File: config.mk
export PLATFORM = ihp-sg13g2
export DESIGN_NAME = mem_stage_lsu
export DESIGN_NICKNAME = d
export VERILOG_FILES = /design/src/rtl/mem_stage_lsu.sv
export SDC_FILE = /design/constraint.sdc
export NUM_CORES = 1
export LEC_CHECK = 0
export BUFFER_PORTS_ARGS = -buffer_cell sg13g2_buf_2
export CAP_MARGIN = 30
export CORE_UTILIZATION = 59
export CTS_BUF_LIST = sg13g2_buf_4
export CTS_CLUSTER_DIAMETER = 30
export DETAILED_ROUTE_END_ITERATION = 16
export GPL_TIMING_DRIVEN = 1
export PLACE_DENSITY = 0.89
export SYNTH_ARGS = -nofsm -noshare
export SYNTH_HDL_FRONTEND = slang
export SYNTH_SLANG_ARGS = --single-unit
File: constraint.sdc
create_clock -name CLK -period 3.2 [get_ports CLK]
set_input_delay 0.8 -clock CLK [delete_from_list [all_inputs] [get_ports CLK]]
set_output_delay 0.8 -clock CLK [all_outputs]
set_load 0.05 [all_outputs]
File: src/rtl/mem_stage_lsu.sv
// RV32I memory-access stage with MEM/WB pipeline register: issues loads/stores on a
// ready/request port, formats load data and reports misaligned/illegal/timeout exceptions.
module mem_stage_lsu #(
    parameter int TIMEOUT = 16
) (
    input  logic        CLK,
    input  logic        RST,
    input  logic        VALID_IN,
    input  logic        MEM_RD,
    input  logic        MEM_WR,
    input  logic [2:0]  FUNCT3,
    input  logic [31:0] ADDR,
    input  logic [31:0] STORE_DATA,
    input  logic        CRT_WB_IN,
    input  logic [4:0]  RD_ADDR_IN,
    input  logic        REG_WE_IN,
    output logic        STALL,
    output logic        DMEM_REQ,
    output logic        DMEM_WE,
    output logic [31:0] DMEM_ADDR,
    output logic [3:0]  DMEM_BE,
    output logic [31:0] DMEM_WDATA,
    input  logic        DMEM_READY,
    input  logic [31:0] DMEM_RDATA,
    output logic        VALID_OUT,
    output logic [31:0] DATA_M,
    output logic [31:0] DATA_E,
    output logic        CRT_WB,
    output logic [4:0]  RD_ADDR_OUT,
    output logic        REG_WE_OUT,
    output logic [1:0]  EXC_OUT
);

    localparam int CW = (TIMEOUT > 2) ? $clog2(TIMEOUT) : 1;
    localparam logic [CW-1:0] TO_LAST = CW'(TIMEOUT - 1);

    typedef enum logic {IDLE, ACCESS} state_t;

    state_t         state_reg, state_next;
    logic [CW-1:0]  cnt_reg, cnt_next;

    logic [2:0]     f3_reg;
    logic [31:0]    addr_reg;
    logic [31:0]    sdata_reg;
    logic           wr_reg;
    logic           crt_reg;
    logic [4:0]     rd_reg;
    logic           we_reg;

    logic           valid_out_reg;
    logic [31:0]    data_m_reg;
    logic [31:0]    data_e_reg;
    logic           crt_wb_reg;
    logic [4:0]     rd_out_reg;
    logic           reg_we_out_reg;
    logic [1:0]     exc_reg;

    logic           mem_op, illegal, misaligned, start;
    logic           in_access, done, timeout_hit;
    logic [7:0]     lane_bytes [4];
    logic [3:0]     sb_be;
    logic [7:0]     ld_byte;
    logic [15:0]    ld_half;
    logic [31:0]    load_fmt;

    // ------------------------------------------------------------------
    // Decode of the EX/MEM slot
    // ------------------------------------------------------------------
    assign mem_op = VALID_IN & (MEM_RD | MEM_WR);

    always_comb begin
        illegal = 1'b0;
        if (MEM_RD && MEM_WR)
            illegal = 1'b1;
        else if (MEM_RD)
            illegal = !(FUNCT3 inside {3'b000, 3'b001, 3'b010, 3'b100, 3'b101});
        else if (MEM_WR)
            illegal = !(FUNCT3 inside {3'b000, 3'b001, 3'b010});
    end

    assign misaligned = ((FUNCT3[1:0] == 2'b01) & ADDR[0]) |
                        ((FUNCT3[1:0] == 2'b10) & (ADDR[1:0] != 2'b00));

    assign start       = (state_reg == IDLE) & mem_op & !illegal & !misaligned;
    assign in_access   = (state_reg == ACCESS);
    assign done        = in_access & DMEM_READY;
    assign timeout_hit = (TIMEOUT != 0) & in_access & !DMEM_READY & (cnt_reg == TO_LAST);

    // ------------------------------------------------------------------
    // FSM: state register / next state / outputs
    // ------------------------------------------------------------------
    always_ff @(posedge CLK) begin
        if (RST) begin
            state_reg <= IDLE;
            cnt_reg   <= '0;
        end else begin
            state_reg <= state_next;
            cnt_reg   <= cnt_next;
        end
    end

    always_comb begin
        state_next = state_reg;
        cnt_next   = '0;
        case (state_reg)
            IDLE:   if (start) state_next = ACCESS;
            ACCESS: begin
                if (done || timeout_hit)
                    state_next = IDLE;
                else
                    cnt_next = cnt_reg + CW'(1);
            end
            default: state_next = IDLE;
        endcase
    end

    // Byte-lane helpers shared by store enables and load extraction
    for (genvar gi = 0; gi < 4; gi++) begin : g_lane
        assign lane_bytes[gi] = DMEM_RDATA[8*gi +: 8];
        assign sb_be[gi]      = (addr_reg[1:0] == 2'(gi));
    end

    always_comb begin
        STALL      = 1'b0;
        DMEM_REQ   = 1'b0;
        DMEM_WE    = 1'b0;
        DMEM_ADDR  = {addr_reg[31:2], 2'b00};
        DMEM_BE    = 4'b1111;
        DMEM_WDATA = sdata_reg;
        if (!RST) begin
            STALL    = start | (in_access & !DMEM_READY & !timeout_hit);
            DMEM_REQ = in_access;
            DMEM_WE  = in_access & wr_reg;
        end
        if (wr_reg) begin
            case (f3_reg[1:0])
                2'b00: begin
                    DMEM_BE    = sb_be;
                    DMEM_WDATA = {4{sdata_reg[7:0]}};
                end
                2'b01: begin
                    DMEM_BE    = addr_reg[1] ? 4'b1100 : 4'b0011;
                    DMEM_WDATA = {2{sdata_reg[15:0]}};
                end
                default: begin
                    DMEM_BE    = 4'b1111;
                    DMEM_WDATA = sdata_reg;
                end
            endcase
        end
    end

    // ------------------------------------------------------------------
    // Load data formatting
    // ------------------------------------------------------------------
    assign ld_byte = lane_bytes[addr_reg[1:0]];
    assign ld_half = addr_reg[1] ? DMEM_RDATA[31:16] : DMEM_RDATA[15:0];

    always_comb begin
        case (f3_reg)
            3'b000:  load_fmt = {{24{ld_byte[7]}}, ld_byte};
            3'b001:  load_fmt = {{16{ld_half[15]}}, ld_half};
            3'b100:  load_fmt = {24'd0, ld_byte};
            3'b101:  load_fmt = {16'd0, ld_half};
            default: load_fmt = DMEM_RDATA;
        endcase
    end

    // ------------------------------------------------------------------
    // Capture registers for the outstanding access
    // ------------------------------------------------------------------
    always_ff @(posedge CLK) begin
        if (RST) begin
            f3_reg    <= '0;
            addr_reg  <= '0;
            sdata_reg <= '0;
            wr_reg    <= 1'b0;
            crt_reg   <= 1'b0;
            rd_reg    <= '0;
            we_reg    <= 1'b0;
        end else if (start) begin
            f3_reg    <= FUNCT3;
            addr_reg  <= ADDR;
            sdata_reg <= STORE_DATA;
            wr_reg    <= MEM_WR;
            crt_reg   <= CRT_WB_IN;
            rd_reg    <= RD_ADDR_IN;
            we_reg    <= REG_WE_IN;
        end
    end

    // ------------------------------------------------------------------
    // MEM/WB pipeline register
    // ------------------------------------------------------------------
    always_ff @(posedge CLK) begin
        if (RST) begin
            valid_out_reg  <= 1'b0;
            data_m_reg     <= '0;
            data_e_reg     <= '0;
            crt_wb_reg     <= 1'b0;
            rd_out_reg     <= '0;
            reg_we_out_reg <= 1'b0;
            exc_reg        <= 2'b00;
        end else if (in_access) begin
            if (done || timeout_hit) begin
                valid_out_reg  <= 1'b1;
                data_e_reg     <= addr_reg;
                crt_wb_reg     <= crt_reg;
                rd_out_reg     <= rd_reg;
                reg_we_out_reg <= done & we_reg & !wr_reg;
                exc_reg        <= done ? 2'b00 : 2'b10;
                if (done && !wr_reg)
                    data_m_reg <= load_fmt;
            end else begin
                valid_out_reg  <= 1'b0;
                reg_we_out_reg <= 1'b0;
                exc_reg        <= 2'b00;
            end
        end else if (start) begin
            valid_out_reg  <= 1'b0;
            reg_we_out_reg <= 1'b0;
            exc_reg        <= 2'b00;
        end else begin
            // Plain ALU result, bubble, or a faulting memory op retiring immediately
            data_e_reg <= ADDR;
            crt_wb_reg <= CRT_WB_IN;
            rd_out_reg <= RD_ADDR_IN;
            if (mem_op) begin
                valid_out_reg  <= 1'b1;
                reg_we_out_reg <= 1'b0;
                exc_reg        <= illegal ? 2'b11 : 2'b01;
            end else begin
                valid_out_reg  <= VALID_IN;
                reg_we_out_reg <= REG_WE_IN & VALID_IN;
                exc_reg        <= 2'b00;
            end
        end
    end

    assign VALID_OUT   = valid_out_reg;
    assign DATA_M      = data_m_reg;
    assign DATA_E      = data_e_reg;
    assign CRT_WB      = crt_wb_reg;
    assign RD_ADDR_OUT = rd_out_reg;
    assign REG_WE_OUT  = reg_we_out_reg;
    assign EXC_OUT     = exc_reg;

endmodule

### Word level (Yosys, flattened, before mapping)

Index checks and enable logic that the tools add are counted.

* logic and storage cells: 115
* register bits: 154
* output and inout bits: 145
* input port bits: 112

* $add $sub $neg: 1
* bitwise logic cells: 19
* equal/unequal tests: 16
* multiplexer cells: 42
* order comparisons: 1
* reductions and logical operators: 20

Operators with widths (count)
* $mux W32: 4
* $pmux W32 S4: 1
* $pmux W32 S2: 1
* $mux W1: 19
* $bmux W8 S2: 1
* $mux W16: 1
* $mux W8: 2
* $mux W5: 3
* $and A1 B1 Y1: 14
* $eq A3 B3 Y1 const B: 4
* $mux W2: 6
* $mux W4: 2
* $pmux W4 S2: 1
* $logic_not A1 Y1: 7
* $eq A2 B1 Y1 const B: 3
* $eq A2 B2 Y1 const B: 3
* $eq A3 B1 Y1 const B: 2
* $logic_not A3 Y1: 2
* $reduce_bool A5 Y1: 1
* $add A4 B1 Y4 const B: 1
* $eq A4 B4 Y1 const B: 1
* $logic_not A2 Y1: 2
* $eq A3 B2 Y1 const B: 1
* $ge A3 B3 Y1 const B: 1
* 13 further kinds: 16

### Depth between registers and ports, before layout

Gate-level depths: netlist of run 1.

* depth after elaboration: 11
* mapped depth: 8

### Least setup slack after synthesis of run 1

OpenSTA, ideal clock, no wires.

* path kind: input -> output
* start: in FUNCT3[0]
* end: out STALL
* stages on the path: 8
* path slack: 672 ps
* required time: 2400 ps
* arrival time: 1728 ps
* cell sequence: buf_8 -> o21ai_1 -> nand4_1 -> buf_2 -> o21ai_1 -> buf_4 -> buf_8 -> and2_1

* cells in the longest elaborated chain, start to end: 11
* elaborated cells on any way between the ends: 23
* those cells by class: eq/ne (6); mux (4); bitwise (6); reduce/logical (7)

RTL lines
* from (decl): line 11 `input logic [2:0] FUNCT3,`
* $eq A3 B1 Y1, or another cell as far along: line 76, 78
* $reduce_bool A3 Y1: line 78 `illegal = !(FUNCT3 inside {3'b000, 3'b001, 3'b010});`
* $logic_not A1 Y1: line 78
* $mux W1: line 77 `else if (MEM_WR)`
* $mux W1: line 75 `else if (MEM_RD)`
* $mux W1: line 73 `if (MEM_RD && MEM_WR)`
* $logic_not A1 Y1: line 84 `assign start = (state_reg == IDLE) & mem_op & !illegal & !misaligned;`
* $and A1 B1 Y1: line 84
* $and A1 B1 Y1 (*): line 84
* $or A1 B1 Y1 (*): line 131 `STALL = start | (in_access & !DMEM_READY & !timeout_hit);`
* $mux W1 (*): line 130 `if (!RST) begin`
* to (decl): line 17 `output logic STALL,`

Every way passes the cells marked *; elsewhere a longest branch is shown, timed or not.

### Worst setup path after layout of run 1

Ends and elaborated chain as after synthesis.

==> results of run 1 <==
routing by layer:
layer   global-route usage (%)  wire (um)  up-vias  share of wire (%)
Metal3                    20.6      17600      264                 46
Metal2                    31.0      19200     3862                 50
Metal4                  0.0561       1460        5                3.8
Metal5                       0         18        -              0.047
Metal1                       -          -     4277                  -
cell families (layout without fill, tap and decap cells):
kind of cell / count (synthesis) / count (layout) / share of synthesized area [%]
buffers and inverters: 178 / 466 / 10.1
DFF: 154 / 154 / 47.7
muxes: 28 / 28 / 3.34
xor gates and xnor gates: 5 / 5 / 0.459
other: 2 / 156 / 0.0919
and+or+nand+nor: 288 / 288 / 15.9
AOI/OAI and AO/OA: 329 / 329 / 22.4
per-stage QoR:
stage,area (um2),instances
after floorplan,16900,1138
after global placement,18700,1371
after detailed placement,18700,1371
after CTS,19500,1426
after global routing,19500,1426
final,19500,1426
worst min-delay path, cell delays in order (launching register included):
cell and delay, ns:
dfrbpq_1 0.18, inv_1 0.03, a221oi_1 0.06
placed cells by master (no fill, tap or decap):
| cell | instances |
|---|---|
| buf_2 | 258 |
| and4_1 | 2 |
| or3_1 | 6 |
| inv_1 | 34 |
| inv_2 | 1 |
| nor2_1 | 9 |
| mux4_1 | 1 |
| nand3b_1 | 2 |
| a22oi_1 | 16 |
| tielo | 2 |
| dfrbpq_1 | 154 |
| nor2b_1 | 62 |
| buf_1 | 124 |
| mux2_1 | 27 |
| or2_1 | 1 |
| tiehi | 154 |
| a221oi_1 | 63 |
| nand3_1 | 80 |
| a21o_1 | 48 |
| o21ai_1 | 104 |
| nor2b_2 | 1 |
| a21oi_2 | 2 |
| xor2_1 | 3 |
| nand4_1 | 1 |
| nor3_1 | 3 |
| a21oi_1 | 96 |
| nand2b_1 | 43 |
| buf_4 | 49 |
| and2_1 | 6 |
| xnor2_1 | 2 |
| nand2_1 | 72 |
worst paths after layout:
path,startpoint,endpoint,slack (ns),cells after the start
worst max-delay path,FUNCT3[0],STALL,0.53,6
worst min-delay path,DATA_M[28],DATA_M[28],0.30,2
worst max register to register,in_access,RD_ADDR_OUT[2],1.47,7
worst min register to register,DATA_M[28],DATA_M[28],0.30,2
cell type report:
class | instances | area [um2] | area share (%)
multi-input combinational | 650 | 6650 | 34.2
tie | 156 | 1130 | 5.81
clock buffer | 49 | 711 | 3.65
timing repair buffer | 382 | 3240 | 16.6
sequential | 154 | 7540 | 38.7
inverter | 29 | 160 | 0.820
clock inverter | 6 | 32.7 | 0.168
power by group through the flow:
stage                     Sequential [uW]  Combinational (uW)  Clock, uW
final                                2740                 581       1060
after global routing                 2740                 623       1160
after CTS                            2740                 573       1060
after detailed placement             2770                 570          0
after global placement               2760                 559          0
after floorplan                      2830                 332          0
==> results.sh, run 1 <==
export IMPL_fin_hold_ws_ns=0.302
export IMPL_ys_ff_latch=154
export IMPL_synthTopCellsByCount="dfrbpq_1 (154), o21ai_1 (104), a21oi_1 (96)"
export IMPL_cp_end_kind="output pin"
export IMPL_cts_tree="done"
export IMPL_ys_seq_area_share_pct=47.7
export IMPL_rows=42
export IMPL_avgSynthCellArea_um2=16.1
export IMPL_antenna_found_initial=0
export IMPL_p_sw_share_pct=21.0
export IMPL_pre_cts_ws_ns=0.580
export IMPL_ios=257
export IMPL_cts_root_buf="buf_4"
export IMPL_arrival_ns=1.87
export IMPL_drt_initial_drc_count=737
export IMPL_cts_resized=0
export IMPL_critPathKind="in -> out"
export IMPL_num_vias=8408
export IMPL_drv_fanout=1
export IMPL_start_kind="input port"
export IMPL_synth_top_area_share_pct=47.7
export IMPL_synth_warnings=1
export IMPL_clkTransAtPathRegs_ns=0.04
export IMPL_layout_setup_ws_ns=0.532
export IMPL_timing_setup_tns_ns=0
export IMPL_vias_per_cell=5.90
export IMPL_dieArea_um2=39500
export IMPL_setup_viol=0
export IMPL_hold_path_class="reg -> reg"
export IMPL_p_sw_uw=920
export IMPL_route_detailed_drc=0
export IMPL_final_nets=1534
export IMPL_power_total_uw=4380
export IMPL_min_period_ns=2.67
export IMPL_critPathMaxFanout=6
export IMPL_crit_chain="buf_2 > o21ai_1 > nand4_1 > o21ai_1 > and2_1 > buf_2"
export IMPL_wl_per_cell_um=26.9
export IMPL_grt_max_degree=17
export IMPL_gp_congestion=0.562
export IMPL_total_leakage_power_uw=0.509
export IMPL_finalCritPeriodShare_pct=83.4
export IMPL_cts_buffer_depth=3
export IMPL_drive_above_1_share_pct=21.8
export IMPL_grt_pass1_wl_um=58100
export IMPL_yosysMostFrequentCell="dfrbpq_1"
export IMPL_die_w_um=199
export IMPL_grt_usage_pct=12.7
export IMPL_start_util_pct=61.0
export IMPL_yosysTopAreaCell="dfrbpq_1"
export IMPL_place_hpwl_um=31000
export IMPL_grt_pass1_vias=8531
export IMPL_grt_setup_unrepaired="false"
export IMPL_n_antenna_cell=0
export IMPL_crit_family="compound AO/OA/AOI/OAI gates"
export IMPL_clock_power_share_pct=24.2
export IMPL_p_comb_share_pct=13.3
export IMPL_cts_buffers=49
export IMPL_p_per_area_nw_per_um2=225
export IMPL_syn_area_um2=15800
export IMPL_core_um2=25900
export IMPL_cap_violations=0
export IMPL_taps=0
export IMPL_ctsHoldBuffers=0
export IMPL_status="finished, violations left"
export IMPL_cp_num_buf_inv=2
export IMPL_finalMaxSlewViolations=0
export IMPL_syn_to_final_growth_pct=23.2
export IMPL_synthDistinctLibCells=32
export IMPL_worst_path_max_delay_cell="o21ai_1"
export IMPL_worstMarginPinSlew_ns=0.464
export IMPL_fin_skew_ns=0.0112
export IMPL_fillers=1190
export IMPL_ys_dominant_reg_cell="dfrbpq_1"
export IMPL_cts_sinks=154
export IMPL_final_core_util_pct=75.2
export IMPL_worstPathRequired_ns=2.40
export IMPL_fmax_mhz=375
export IMPL_max_vdd_ir_drop_uv=5000
export IMPL_p_seq_share_pct=62.5
export IMPL_internal_power_uw=3460
export IMPL_ant_nets=0
export IMPL_dr_pass1_iters=5
export IMPL_max_stage_delay_ns=0.32
export IMPL_violations="max-fanout violations"
export IMPL_post_cts_setup_buffers=0
export IMPL_die_h_um=199
export IMPL_relSlewSlack_pct=81.5
export IMPL_portBuffers=254
export IMPL_clkLatencyLatePin_ns=0.39
export IMPL_wl_um=38300
export IMPL_grt_overflow=0
export IMPL_cts_htree_levels=5
export IMPL_hold_viol=0
export IMPL_syn_inst=984
export IMPL_synth_area_leaders="dfrbpq_1 (48%), o21ai_1 (6.0%), a221oi_1 (5.8%)"
Note: power is estimated with default switching activity, not from simulation.
==> run 2, diff against run 1 <==
Settings changed: CORE_UTILIZATION 59 to 50, PLACE_DENSITY 0.89 to 0.8.
Clock period 3.2 ns to 2.3 ns, I/O delays scaled along.
==> run 2 against run 1 <==
  * Power rose by 39%
  * Setup slack worse by 0.35 ns
  * Critical path depth is 1 lower
  * The flow still finishes with violations (max-fanout violations)
  * Register-to-register slack got worse by 0.83 ns
  * Global-route usage down 1.4 points
  * Hold slack gained 0.0066 ns
  * Non-clock buffer count up 11
  * Die area increased by 15%
  * Sequential share of layout area decreased by 0.29 points
  * Combinational power grew 41%
  * Clock power is 39% higher
  * Final cell count is 0.77% higher
==> results.sh, run 2 (synthesis results as in run 1) <==
export IMPL_status="finished, violations left"
export IMPL_violations="max-fanout violations"
export IMPL_cp_num_buf_inv=2
export IMPL_max_stage_delay_ns=0.26
export IMPL_ios=257
export IMPL_hold_viol=0
export IMPL_cts_buffer_depth=3
export IMPL_p_seq_share_pct=62.4
export IMPL_p_comb_share_pct=13.4
export IMPL_crit_chain="nand2b_2 > nor2_1 > buf_1 > mux2_1 > buf_2"
export IMPL_fin_skew_ns=0.00955
export IMPL_grt_usage_pct=11.3
export IMPL_min_period_ns=2.12
export IMPL_internal_power_uw=4830
export IMPL_gp_congestion=0.565
export IMPL_drv_fanout=1
export IMPL_crit_family="buffers and inverters"
export IMPL_start_kind="register"
export IMPL_cts_root_buf="buf_4"
export IMPL_grt_overflow=0
export IMPL_n_antenna_cell=0
export IMPL_cts_sinks=154
export IMPL_dr_pass1_iters=5
export IMPL_finalCritPeriodShare_pct=92.2
export IMPL_clkTransAtPathRegs_ns=0.04
export IMPL_holdPathStages=2
export IMPL_p_sw_share_pct=20.9
export IMPL_arrival_ns=1.54
export IMPL_worst_path_max_delay_cell="dfrbpq_1"
export IMPL_wl_um=38800
export IMPL_setup_viol=0
export IMPL_core_um2=30800
export IMPL_worstPathRequired_ns=1.73
export IMPL_p_sw_uw=1280
export IMPL_power_total_uw=6100
export IMPL_clkLatencyLatePin_ns=0.39
export IMPL_wl_per_cell_um=27.0
export IMPL_max_vdd_ir_drop_uv=6560
export IMPL_grt_metal4_usage_pct=0.303
export IMPL_ant_nets=0
export IMPL_grt_busiest_layer="Metal2"
export IMPL_ctsHoldBuffers=0
export IMPL_cts_buffers=49
export IMPL_final_common_cell="buf_2"
export IMPL_cts_htree_levels=5
export IMPL_grt_max_degree=17
export IMPL_worst_path_stages=5
export IMPL_cts_resized=0
export IMPL_taps=0
export IMPL_vias_per_cell=5.84
export IMPL_die_w_um=213
export IMPL_drt_initial_drc_count=576
export IMPL_worstMarginPinSlew_ns=0.531
export IMPL_final_core_util_pct=63.7
export IMPL_rows=46
export IMPL_die_h_um=213
export IMPL_critPathKind="reg -> out"
export IMPL_num_vias=8388
export IMPL_dp_cells=1382
export IMPL_use_metal3_pct=17.9
export IMPL_grt_pass1_wl_um=59500
export IMPL_fmax_mhz=472
export IMPL_finalMaxSlewViolations=0
export IMPL_antenna_found_initial=0
export IMPL_hold_path_class="reg -> reg"
export IMPL_portBuffers=254
export IMPL_cts_tree="done"
export IMPL_cp_end_kind="output pin"
export IMPL_dieArea_um2=45300
export IMPL_p_per_area_nw_per_um2=311
export IMPL_fillers=1600
export IMPL_final_nets=1545
export IMPL_grt_setup_unrepaired="false"
export IMPL_critPathMaxFanout=8
export IMPL_grt_pass1_vias=8486
export IMPL_drive_above_1_share_pct=22.3
export IMPL_syn_to_final_growth_pct=24.1
export IMPL_use_metal2_pct=28.2
export IMPL_mostFrequentLayoutCells="buf_2 (264), dfrbpq_1 (154), tiehi (154), buf_1 (126), o21ai_1 (104)"
export IMPL_route_detailed_drc=0
export IMPL_relSlewSlack_pct=78.8
export IMPL_total_leakage_power_uw=0.798
export IMPL_cap_violations=0
export IMPL_clock_power_share_pct=24.1
export IMPL_ff2ff_path_depth=9
export IMPL_place_hpwl_um=31700
export IMPL_final_cells=1437
export IMPL_timing_setup_tns_ns=0
export IMPL_post_cts_setup_buffers=0
export IMPL_start_util_pct=51.3
run 2: cell count changes in the layout (fill, tap and decap cells not counted):
cell | before | now
buf_1 | 124 | 126
nand2b_1 | 43 | 42
buf_8 | 0 | 3
nand2b_2 | 0 | 1
buf_2 | 258 | 264
run 2: worst reg2reg max path, delay by kind of cell, from the launching register on:
| family | cells | stage delay (ns) |
|---|---|---|
| compound gates | 2 | 0.20 |
| buf+inv | 5 | 0.81 |
| simple gates | 2 | 0.30 |
| flops | 1 | 0.22 |
run 2: through the flow:
step / worst slack (ns) / cell area (um2) / hold slack (ns)
floorplan: 0.222 / 16900 / 0.278
detailed placement: 0.196 / 18900 / 0.296
CTS: 0.0899 / 19600 / 0.309
global placement: 0.257 / 18900 / 0.292
global route: 0.0443 / 19600 / 0.317
finish: 0.180 / 19600 / 0.309
run 2: power by group through the flow:
stage / logic (uW) / registers (uW) / clock network [uW]
2_1_floorplan: 462 / 3940 / 0
3_3_place_gp: 797 / 3850 / 0
3_5_place_dp: 808 / 3850 / 0
4_1_cts: 811 / 3810 / 1490
5_1_grt: 884 / 3820 / 1620
6_report: 820 / 3810 / 1470
run 2: path summary, 6_finish.rpt:
check | from | endpoint | slack (ns)
setup / recovery | f3_reg[1] | DMEM_WDATA[11] | 0.18
hold / removal | DATA_M[22] | DATA_M[22] | 0.31
setup reg to reg | in_access | addr_reg[8] | 0.64
hold reg to reg | DATA_M[22] | DATA_M[22] | 0.31
run 2: cell type report:
| cell class | instances | area, um2 | area share (%) |
|---|---|---|---|
| tie cells | 156 | 1130 | 5.77 |
| flip-flops and latches | 154 | 7540 | 38.5 |
| inverters | 29 | 160 | 0.814 |
| repair buffers | 393 | 3380 | 17.2 |
| multi-input cells | 650 | 6660 | 33.9 |
| clock buffers | 49 | 711 | 3.63 |
| clock inverters | 6 | 32.7 | 0.166 |
run 2: layer usage:
| layer | part of all wire (%) | wire length [um] |
|---|---|---|
| Metal4 | 3.1 | 1210 |
| Metal5 | 0.010 | 4 |
| Metal2 | 52 | 20100 |
| Metal3 | 45 | 17500 |
